--- config.mk ---
export PLATFORM = asap7
export DESIGN_NAME = sweep_pair_collector_flat
export DESIGN_NICKNAME = d
export VERILOG_FILES = /design/src/rtl/sweep_pair_collector_pkg.sv /design/src/rtl/sweep_pair_collector_if.sv /design/src/rtl/sweep_pair_fifo.sv /design/src/rtl/sweep_pair_collector.sv /design/src/flat_wrapper.sv
export SDC_FILE = /design/constraint.sdc
export NUM_CORES = 1
export LEC_CHECK = 0
export BUFFER_PORTS_ARGS = -buffer_cell BUFx2_ASAP7_75t_R
export CORE_UTILIZATION = 30
export CORNER = WC
export CTS_CLUSTER_DIAMETER = 50
export DETAILED_ROUTE_END_ITERATION = 10
export REMOVE_ABC_BUFFERS = 1
export SLEW_MARGIN = 10
export SYNTH_ARGS = -nofsm -noshare
export SYNTH_HDL_FRONTEND = slang
export SYNTH_HIERARCHICAL = 1
export SYNTH_MINIMUM_KEEP_SIZE = 0
export SYNTH_SLANG_ARGS = --single-unit
--- constraint.sdc ---
# times in ps, capacitances in fF
create_clock -name clk_96MHz -period 3090 [get_ports clk_96MHz]
set_clock_uncertainty 10 [all_clocks]
set_input_delay 0 -clock clk_96MHz [delete_from_list [all_inputs] [get_ports clk_96MHz]]
set_output_delay 0 -clock clk_96MHz [all_outputs]
set_load 0.5 [all_outputs]
--- src/rtl/sweep_pair_collector_pkg.sv ---
// Shared types for the sweep pair collector: widths, FSM encoding and the packed pair record.
package sweep_pair_pkg;

  localparam int DATA_W = 17;
  localparam int TS_W   = 24;

  localparam logic [0:0] ST_IDLE       = 1'b0;
  localparam logic [0:0] ST_HAVE_FIRST = 1'b1;

  typedef struct packed {
    logic [DATA_W-1:0] data_0;
    logic [DATA_W-1:0] data_1;
    logic [TS_W-1:0]   ts_0;
    logic [TS_W-1:0]   delta;
  } pair_t;

  // Timestamps wrap at 2^24, so distances are always taken modulo the width.
  function automatic logic [TS_W-1:0] ts_diff(input logic [TS_W-1:0] a, input logic [TS_W-1:0] b);
    return a - b;
  endfunction

endpackage

--- src/rtl/sweep_pair_collector_if.sv ---
// Pair output bus: valid/ready handshake plus the head pair fields.
interface sweep_pair_collector_if;
  import sweep_pair_pkg::*;

  logic              pair_valid;
  logic              pair_ready;
  logic [DATA_W-1:0] pair_data_0;
  logic [DATA_W-1:0] pair_data_1;
  logic [TS_W-1:0]   pair_ts_0;
  logic [TS_W-1:0]   pair_delta;

  modport master (output pair_valid, pair_data_0, pair_data_1, pair_ts_0, pair_delta,
                  input  pair_ready);
  modport slave  (input  pair_valid, pair_data_0, pair_data_1, pair_ts_0, pair_delta,
                  output pair_ready);
endinterface

--- src/rtl/sweep_pair_fifo.sv ---
// First-word-fall-through FIFO of pair records; a pop in the same cycle frees room for a push when full.
module sweep_pair_fifo
  import sweep_pair_pkg::*;
#(
  parameter int DEPTH = 4
) (
  input  logic                     clk,
  input  logic                     rst,
  input  logic                     push_i,
  input  pair_t                    pair_i,
  input  logic                     pop_i,
  output pair_t                    head_o,
  output logic [$clog2(DEPTH):0]   count_o,
  output logic                     full_o
);
  localparam int AW = $clog2(DEPTH);
  localparam logic [AW:0] FULL_CNT = (AW+1)'(DEPTH);

  pair_t         mem_q [DEPTH];
  logic [AW-1:0] wr_q, rd_q;
  logic [AW:0]   cnt_q;
  logic          do_push, do_pop;

  assign full_o  = (cnt_q == FULL_CNT);
  assign do_pop  = pop_i && (cnt_q != '0);
  assign do_push = push_i && (!full_o || do_pop);
  assign head_o  = mem_q[rd_q];
  assign count_o = cnt_q;

  always_ff @(posedge clk or posedge rst) begin
    if (rst) begin
      for (int i = 0; i < DEPTH; i++) mem_q[i] <= '0;
      wr_q  <= '0;
      rd_q  <= '0;
      cnt_q <= '0;
    end else begin
      if (do_push) begin
        mem_q[wr_q] <= pair_i;
        wr_q        <= wr_q + 1'b1;
      end
      if (do_pop) rd_q <= rd_q + 1'b1;
      case ({do_push, do_pop})
        2'b10:   cnt_q <= cnt_q + 1'b1;
        2'b01:   cnt_q <= cnt_q - 1'b1;
        default: cnt_q <= cnt_q;
      endcase
    end
  end
endmodule

--- src/rtl/sweep_pair_collector.sv ---
// Pairs consecutive decoded sweep words within MAX_GAP_TICKS and queues them for the solver.
// Define SWEEP_PAIR_STATS_EN to add saturating orphan_count / drop_count outputs.
module sweep_pair_collector
  import sweep_pair_pkg::*;
#(
  parameter int              FIFO_DEPTH    = 4,
  parameter logic [TS_W-1:0] MAX_GAP_TICKS = 24'd960000
) (
  input  logic                        clk_96MHz,
  input  logic                        reset,
  input  logic                        data_availible,
  input  logic [DATA_W-1:0]           decoded_data,
  input  logic [TS_W-1:0]             timestamp_last_data,
  input  logic [TS_W-1:0]             system_timestamp,
  sweep_pair_collector_if.master      pair_if,
  output logic [$clog2(FIFO_DEPTH):0] fifo_count,
  output logic                        overflow
`ifdef SWEEP_PAIR_STATS_EN
  ,
  output logic [15:0]                 orphan_count,
  output logic [15:0]                 drop_count
`endif
);
  logic [0:0]        state_q, state_d;
  logic [DATA_W-1:0] w0_q, w0_d;
  logic [TS_W-1:0]   t0_q, t0_d;
  logic [TS_W-1:0]   d;
  logic              pair_ok, timeout, push, pop, full, drop;
  logic              overflow_q;
  pair_t             new_pair, head;

  assign d       = ts_diff(timestamp_last_data, t0_q);
  assign pair_ok = (d != '0) && (d <= MAX_GAP_TICKS);
  assign timeout = ts_diff(system_timestamp, t0_q) > MAX_GAP_TICKS;
  assign pop     = pair_if.pair_valid && pair_if.pair_ready;
  assign drop    = push && full && !pop;

  assign new_pair = '{data_0: w0_q, data_1: decoded_data, ts_0: t0_q, delta: d};

  always_comb begin
    state_d = state_q;
    w0_d    = w0_q;
    t0_d    = t0_q;
    push    = 1'b0;
    case (state_q)
      ST_IDLE: begin
        if (data_availible) begin
          w0_d    = decoded_data;
          t0_d    = timestamp_last_data;
          state_d = ST_HAVE_FIRST;
        end
      end
      default: begin
        // A pulse always wins over the timeout; only the delta decides pairing.
        if (data_availible) begin
          if (pair_ok) begin
            push    = 1'b1;
            state_d = ST_IDLE;
          end else begin
            w0_d = decoded_data;
            t0_d = timestamp_last_data;
          end
        end else if (timeout) begin
          state_d = ST_IDLE;
        end
      end
    endcase
  end

  always_ff @(posedge clk_96MHz or posedge reset) begin
    if (reset) begin
      state_q    <= ST_IDLE;
      w0_q       <= '0;
      t0_q       <= '0;
      overflow_q <= 1'b0;
    end else begin
      state_q    <= state_d;
      w0_q       <= w0_d;
      t0_q       <= t0_d;
      overflow_q <= overflow_q | drop;
    end
  end

  sweep_pair_fifo #(.DEPTH(FIFO_DEPTH)) u_fifo (
    .clk     (clk_96MHz),
    .rst     (reset),
    .push_i  (push),
    .pair_i  (new_pair),
    .pop_i   (pop),
    .head_o  (head),
    .count_o (fifo_count),
    .full_o  (full)
  );

  assign overflow            = overflow_q;
  assign pair_if.pair_valid  = (fifo_count != '0);
  assign pair_if.pair_data_0 = head.data_0;
  assign pair_if.pair_data_1 = head.data_1;
  assign pair_if.pair_ts_0   = head.ts_0;
  assign pair_if.pair_delta  = head.delta;

`ifdef SWEEP_PAIR_STATS_EN
  logic        orphan_ev;
  logic [15:0] orphan_q, drop_q;

  assign orphan_ev = (state_q == ST_HAVE_FIRST) && (data_availible ? !pair_ok : timeout);

  always_ff @(posedge clk_96MHz or posedge reset) begin
    if (reset) begin
      orphan_q <= '0;
      drop_q   <= '0;
    end else begin
      if (orphan_ev && orphan_q != 16'hFFFF) orphan_q <= orphan_q + 1'b1;
      if (drop && drop_q != 16'hFFFF)        drop_q   <= drop_q + 1'b1;
    end
  end

  assign orphan_count = orphan_q;
  assign drop_count   = drop_q;
`endif
endmodule

--- src/flat_wrapper.sv ---
// flat-port wrapper written by rule: the top's interface ports become plain ports
module sweep_pair_collector_flat import sweep_pair_pkg::*;
#(
  parameter int              FIFO_DEPTH    = 4,
  parameter logic [TS_W-1:0] MAX_GAP_TICKS = 24'd960000
)
  (clk_96MHz, reset, data_availible, decoded_data, timestamp_last_data, system_timestamp, fifo_count, overflow, pair_if_pair_valid, pair_if_pair_data_0, pair_if_pair_data_1, pair_if_pair_ts_0, pair_if_pair_delta, pair_if_pair_ready);
  sweep_pair_collector_if pair_if_i ();
  input  logic clk_96MHz;
  input  logic reset;
  input  logic data_availible;
  input  logic [DATA_W-1:0] decoded_data;
  input  logic [TS_W-1:0] timestamp_last_data;
  input  logic [TS_W-1:0] system_timestamp;
  output logic [$clog2(FIFO_DEPTH):0] fifo_count;
  output logic overflow;
  output wire logic [$bits(pair_if_i.pair_valid)-1:0] pair_if_pair_valid;
  output wire logic [$bits(pair_if_i.pair_data_0)-1:0] pair_if_pair_data_0;
  output wire logic [$bits(pair_if_i.pair_data_1)-1:0] pair_if_pair_data_1;
  output wire logic [$bits(pair_if_i.pair_ts_0)-1:0] pair_if_pair_ts_0;
  output wire logic [$bits(pair_if_i.pair_delta)-1:0] pair_if_pair_delta;
  input wire logic [$bits(pair_if_i.pair_ready)-1:0] pair_if_pair_ready;
  assign pair_if_pair_valid = pair_if_i.pair_valid;
  assign pair_if_pair_data_0 = pair_if_i.pair_data_0;
  assign pair_if_pair_data_1 = pair_if_i.pair_data_1;
  assign pair_if_pair_ts_0 = pair_if_i.pair_ts_0;
  assign pair_if_pair_delta = pair_if_i.pair_delta;
  assign pair_if_i.pair_ready = pair_if_pair_ready;
  sweep_pair_collector #(.FIFO_DEPTH(FIFO_DEPTH), .MAX_GAP_TICKS(MAX_GAP_TICKS)) u_core (.clk_96MHz(clk_96MHz), .reset(reset), .data_availible(data_availible), .decoded_data(decoded_data), .timestamp_last_data(timestamp_last_data), .system_timestamp(system_timestamp), .pair_if(pair_if_i), .fifo_count(fifo_count), .overflow(overflow));
endmodule
==> results of run 1 <==
cell type report:
type                            instances  area share, %
Multi-Input combinational cell       1625           42.3
Sequential cell                       378           36.3
Timing Repair Buffer                  409           7.89
Inverter                              394           4.43
Tie cell                              378           4.18
Clock buffer                           35           2.36
Tap cell                              313           2.31
Clock inverter                          8          0.255
Yosys cell counts, types with 6 or more instances:
cell type	instances
AO22x1	8
AO21x1	374
XOR2x2	54
DFFASRHQNx1	378
NAND3x1	7
AO221x1	9
OR2x2	16
OR3x1	189
BUFx4f	11
AND4x1	19
AOI221x1	6
OA21x2	343
OA211x2	120
OAI21x1	9
AOI22x1	42
INVx1	388
NOR2x1	137
XNOR2x2	40
OR4x1	11
AND2x2	57
MAJx2	16
BUFx2	125
BUFx3	55
NAND2x1	97
BUFx6f	14
AND3x1	20
logic make-up after synthesis:
kind of cell	after synthesis	synth area share (%)
xor+xnor	94	4.37
simple gates	571	15.0
buf+inv	599	10.0
other cells	2	0.0253
fa+ha+maj	17	0.667
flops	378	41.5
compound gates	943	28.4
power breakdown:
part / internal (mW) / leakage, nW / switching, mW
Clock: 0.0507 / 213 / 0.0432
Sequential: 0.172 / 802 / 0.0284
Combinational: 0.145 / 3020 / 0.104
Total: 0.368 / 4040 / 0.176
stage by stage:
step	std cells	power [mW]	area [um^2]	hold slack, ps	setup slack (ps)
final	3540	0.548	395	4.52	1589
after global routing	3540	0.570	395	0.0652	1544
after CTS	3536	0.551	395	0.102	1604
after detailed placement	3272	0.450	368	37.4	1618
after global placement	3272	0.449	368	34.7	1626
after floorplan	2775	0.413	344	-1.04	992
how the worst min path moves through the flow:
| stage | slack, ps | startpoint | cells after the start | to |
|---|---|---|---|---|
| 2_1_floorplan | -1 | data_availible | 1 | u_core/state_q |
| 3_3_place_gp | 35 | timestamp_last_data[23] | 3 | u_core/t0_q[23] |
| 3_5_place_dp | 37 | timestamp_last_data[23] | 3 | u_core/t0_q[23] |
| 4_1_cts | 0.1 | timestamp_last_data[6] | 7 | u_core/t0_q[6] |
| 5_1_grt | 0.07 | decoded_data[3] | 6 | u_core/u_fifo/mem_q[297] |
| 6_report | 5 | decoded_data[15] | 7 | u_core/w0_q[15] |
metal layers:
| layer | track usage [%] | wire, um |
|---|---|---|
| M5 | 1.27 | 204 |
| M7 | 0 | 0 |
| M6 | 0 | 0 |
| M4 | 1.43 | 844 |
| M3 | 16.5 | 4380 |
| M2 | 20.3 | 3610 |
flip-flops by register name, summed over array words and instances, names as in the netlist:
register and flops:
u_core/overflow 1, u_core/state_q 1, u_core/t0_q 24, u_core/u_fifo/count_o 3, u_core/u_fifo/mem_q 328, u_core/u_fifo/rd_q 2, u_core/u_fifo/wr_q 2, u_core/w0_q 17
critical path: cells and delay by family (launching register included):
| family | cells | cell delay (ps) |
|---|---|---|
| compound gates | 5 | 293 |
| fa+ha+maj | 1 | 53 |
| buf+inv | 4 | 327 |
| flops | 1 | 133 |
| simple gates | 8 | 633 |
layout by cell type, fill, tap and decap left out, types with 20 or more instances in the layout:
cell	instances
INVx1	384
AND3x1	20
NAND2x1	97
NOR2x1	137
AOI22x1	42
OA211x2	120
XOR2x2	54
BUFx16f	22
AND2x2	57
TIEHIx1	378
OA21x2	343
DFFASRHQNx1	378
BUFx2	384
OR3x1	189
XNOR2x2	40
AO21x1	374
==> flow_summary.toml, run 1 <==
[yosys]
synth_area_um2 = 345
ys_top_cells_by_area = "DFFASRHQNx1, OA21x2, AO21x1"
ys_warn_count = 34
synthDistinctLibCells = 48
synth_top_cell_area_share_pct = 41.5
ys_seq_area_share_pct = 41.5
synthCells = 2604
avgSynthCellArea_um2 = 0.133
synth_ff_type = "DFFASRHQNx1"
synth_area_leader_cell = "DFFASRHQNx1"
ys_seq_elements = 378
synthArstFlopShare_pct = 100

[placed_design]
place_hpwl_um = 5610
port_buffers = 155
routabilityCongestion = 0.560

[detailed_routing]
routed_wirelength_um = 9040
num_vias = 26200
drc = 0
dr.pass1.iters = 4
ant_nets = 0
routed_via_density = 7.40
drt_iter0_drc = 543
wl_per_cell_um = 2.55

[floorplan]
die_w_um = 35.9
io_pins = 156
die_area_mm2 = 0.00129
die_y_um = 35.9
rows = 125
start_util_pct = 30.2
core_area_mm2 = 0.00114

[sta]
drv_slew = 0
totalNegativeSetupSlack_ps = 0
fmax_mhz = 666
min_period_over_period_pct = 48.6
layout_min_cycle_time_ps = 1501
setup_violations = 0
worstMarginPinSlew_ps = 266
rsz0062_at_grt = "false"
relSlewSlack_pct = 17.0
hold_viol_final = 0

[final_layout]
drive_gt1_share_pct = 35.1
fin_nets = 3280
n_fill_cell = 5580
area_growth_pct = 14.5
regArea_um2 = 143
fin_util_pct = 34.6
multi_input_area_um2 = 167
diodes = 0

[setup_path]
reg2reg_depth = 18
endpoint = "u_core/u_fifo/mem_q[47]"
cp-end-kind = "flip-flop"
path_cells = "INVx1, FAx1, AO21x1, AO22x1, AO221x1, OR4x1, AND4x1, OR5x1, OR4x1, OA31x2, NAND3x2, BUFx6f, NOR2x1, INVx2, OR3x1, NOR2x2, BUFx3, OA21x2"
arrival_ps = 1610
timing.rr.end = "u_core/u_fifo/mem_q[47]"
critPathSlowestCell = "NOR2x2"
critical-path-max-stage-delay_ps = 151
r2r_slack_ps = 1589
critPathLaunch = "u_core/t0_q[1]"
crit_fanout = 46
rr_startpoint = "u_core/t0_q[1]"
crit_top_cell = "OR4x1"
worstSetupPathType = "flip-flop to flip-flop"
critPathLaunchType = "flip-flop"
crit_required_ps = 3199

[clock_network]
clk_latency_ps = 139
numCtsBuffers = 24
hold_buffers = 221
path_clk_slew_ps = 25
cts_tree = "built"
cts_resized = 0
h-tree-depth = 1
cts_setup_buffers = 0
clock-sinks = 378
root_buffer = "BUFx8"
cts_buffer_depth = 3

[power_and_ir_drop]
peakVddDrop_mv = 0.446
power_density_mw_per_mm2 = 1390
power_leakage_nw = 4040

[global_route]
track_usage_pct = 8.12
grt-ovfl-total = 0
grt_pass1_vias = 23100
grt_max_degree = 85
grt_pass1_wl_um = 13500

[flow_run]
maxCapViolCount = 0

[min_path]
hold_class = "input pin to flip-flop"

[run_status]
status = "finished clean"
No activity file was read; power rests on OpenSTA's default activity.
==> run 2: changes to the inputs <==
Settings changed: ABC_AREA from default to 1.
Clock period 3090 ps to 1330 ps, I/O delays scaled along.
==> flow_summary.toml, run 2 <==
[yosys]
ys_seq_area_share_pct = 40.5
avgSynthCellArea_um2 = 0.140
synth_area_leader_cell = "DFFASRHQNx1"
synthArstFlopShare_pct = 100
ys_top_cells_by_area = "DFFASRHQNx1, AO21x1, NOR2x1"
synth_top_cell_area_share_pct = 40.5
synth_area_um2 = 354
ys_seq_elements = 378
synth_ff_type = "DFFASRHQNx1"
synthCells = 2531
ys_warn_count = 34
synthDistinctLibCells = 36
synthTopCellsByCount = "AO21x1, NOR2x1, DFFASRHQNx1, NAND2x1, INVx1"
yosysMostFrequentCell = "AO21x1"

[detailed_routing]
wl_per_cell_um = 2.42
route.m4.wl_um = 719
drt_iter0_drc = 533
ant_nets = 0
m2Wirelength_um = 3590
num_vias = 24800
drc = 0
routed_wirelength_um = 8550
dr.pass1.iters = 4
route.m3.wl_um = 4030
routed_via_density = 7.04

[setup_path]
cp_num_buf_inv = 7
path_delay_family = "buffers and inverters"
crit_fanout = 44
critPathLaunchType = "flip-flop"
worstSetupPathType = "flip-flop to flip-flop"
critical-path-max-stage-delay_ps = 138
crit_required_ps = 1445
cp-end-kind = "flip-flop"
crit_top_cell = "INVx1"
arrival_ps = 1305
critPathSlowestCell = "DFFASRHQNx1"
path_cells = "INVx2, FAx1, INVx1, AOI21x1, OAI21x1, XOR2x2, NOR2x1, NAND2x1, NOR2x1, INVx1, NOR3x1, NAND2x1, OAI21x1, AOI21x1, NAND2x1, INVx1, INVx1, AOI21x1, AND2x4, BUFx6f, NOR2x1, AO21x1, BUFx2"

[sta]
relSlewSlack_pct = 5.14
hold_viol_final = 0
setup_violations = 0
setup_slack_ps = 140
worstMarginPinSlew_ps = 304
rsz0062_at_grt = "false"
min_period_over_period_pct = 89.5
layout_min_cycle_time_ps = 1190
totalNegativeSetupSlack_ps = 0
drv_slew = 0
fmax_mhz = 840

[clock_network]
cts_resized = 0
h-tree-depth = 1
clk_latency_ps = 143
path_clk_slew_ps = 27
root_buffer = "BUFx8"
clock-sinks = 378
cts_tree = "built"
cts_buffer_depth = 3
hold_buffers = 235
cts_setup_buffers = 0
numCtsBuffers = 24

[power_and_ir_drop]
power_density_mw_per_mm2 = 3290
peakVddDrop_mv = 1.57
power_leakage_nw = 3670

[floorplan]
io_pins = 156
die_area_mm2 = 0.00132
die_y_um = 36.3
die_w_um = 36.3
start_util_pct = 30.3
core_area_mm2 = 0.00117
rows = 126

[final_layout]
diodes = 0
drive_gt1_share_pct = 22.9
fin_util_pct = 34.4
area_growth_pct = 13.5
max_flop_register = "u_core/u_fifo/mem_q"
reg_top3 = "u_core/u_fifo/mem_q (328), u_core/t0_q (24), u_core/w0_q (17)"
final_common_cell = "AO21x1"
fin_nets = 3264
largest_register_ffs = 328
final_cell_mix = "AO21x1, NOR2x1, BUFx2"

[global_route]
track_usage_pct = 7.63
grt_pass1_vias = 21900
grt_max_degree = 97
grt-ovfl-total = 0
grt_pass1_wl_um = 12800

[flow_run]
maxCapViolCount = 0

[placed_design]
pre_cts_ws_ps = 180
routabilityCongestion = 0.583
place_hpwl_um = 5840
port_buffers = 155

[min_path]
hold_class = "input pin to flip-flop"

[run_status]
status = "finished clean"
-- run 2: cell count changes in the layout (fill, tap and decap cells not counted), sizes merged, moves of 20 or more --
cell	change
OA21	-331
AO21	+316
NOR2	+296
INV	-239
OR3	-185
NAND2	+149
OA211	-119
OAI21	+102
AOI21	+59
NAND3	+52
AOI22	-41
AND4	-20
-- run 2: area by class of cell --
| class | instances | area, um^2 |
|---|---|---|
| clock buffers | 29 | 8.15 |
| clock inverters | 14 | 2.42 |
| fillers | 5602 | 765 |
| inverters | 152 | 7.01 |
| multi-input cells | 1829 | 182 |
| flip-flops and latches | 378 | 143 |
| well taps | 316 | 9.21 |
| tie cells | 378 | 16.5 |
| repair buffers | 431 | 32.8 |
-- run 2: path summary, 6_finish.rpt --
| kind | slack [ps] | depth (start not counted) | startpoint | end |
|---|---|---|---|---|
| hold / removal | 6 | 7 | timestamp_last_data[11] | u_core/t0_q[11] |
| max in group asynchronous | 891 | 8 | reset | u_core/u_fifo/mem_q[281] |
| min in group asynchronous | 9 | 6 | reset | u_core/u_fifo/mem_q[223] |
| hold reg to reg | 84 | 1 | u_core/u_fifo/count_o[1] | u_core/u_fifo/count_o[1] |
| setup reg to reg | 140 | 23 | u_core/t0_q[1] | u_core/u_fifo/mem_q[138] |
| setup / recovery | 140 | 23 | u_core/t0_q[1] | u_core/u_fifo/mem_q[138] |
-- run 2: layer usage --
layer	GRT usage, %	vias to the layer above	share of wire, %
M3	15.0	1260	47
M5	1.16	0	2.4
M6	0	0	0
M1	-	9223	-
M2	19.5	14200	42
M7	0	-	0
M4	1.52	126	8.4
-- run 2: metrics by stage --
stage	std cells	cell area (um^2)	hold WS (ps)	total power, mW
2_1_floorplan	2737	349	-0.354	0.999
3_3_place_gp	3249	374	38.9	1.10
3_5_place_dp	3249	374	39.3	1.10
4_1_cts	3527	402	0.106	1.33
5_1_grt	3527	402	1.67	1.38
6_report	3527	402	5.62	1.32
-- run 2: logic make-up (layout without fill, tap and decap cells) --
family | after synthesis | count (layout) | share of synthesized area [%]
adder cells (fa/ha/maj) | 9 | 9 | 0.354
other | 2 | 378 | 0.0247
AO/OA/AOI/OAI | 887 | 887 | 23.6
buffers and inverters | 322 | 626 | 8.00
AND/OR/NAND/NOR | 837 | 837 | 23.1
XOR/XNOR | 96 | 96 | 4.35
flip-flops | 378 | 378 | 40.5
-- run 2: power breakdown --
part	switching (mW)	internal [mW]	total, mW
sequential	0.0703	0.408	0.479
clock	0.105	0.108	0.214
combinational	0.308	0.318	0.628
total	0.484	0.834	1.32
-- run 2: worst register-to-register path, stage delays in order (launching register included) --
cell	delay [ps]
DFFASRHQNx1	138
INVx2	60
FAx1	92
INVx1	51
AOI21x1	30
OAI21x1	29
XOR2x2	67
NOR2x1	24
NAND2x1	20
NOR2x1	30
INVx1	31
NOR3x1	30
NAND2x1	28
OAI21x1	19
AOI21x1	30
NAND2x1	31
INVx1	35
INVx1	28
AOI21x1	64
AND2x4	115
BUFx6f	97
NOR2x1	48
AO21x1	36
BUFx2	29
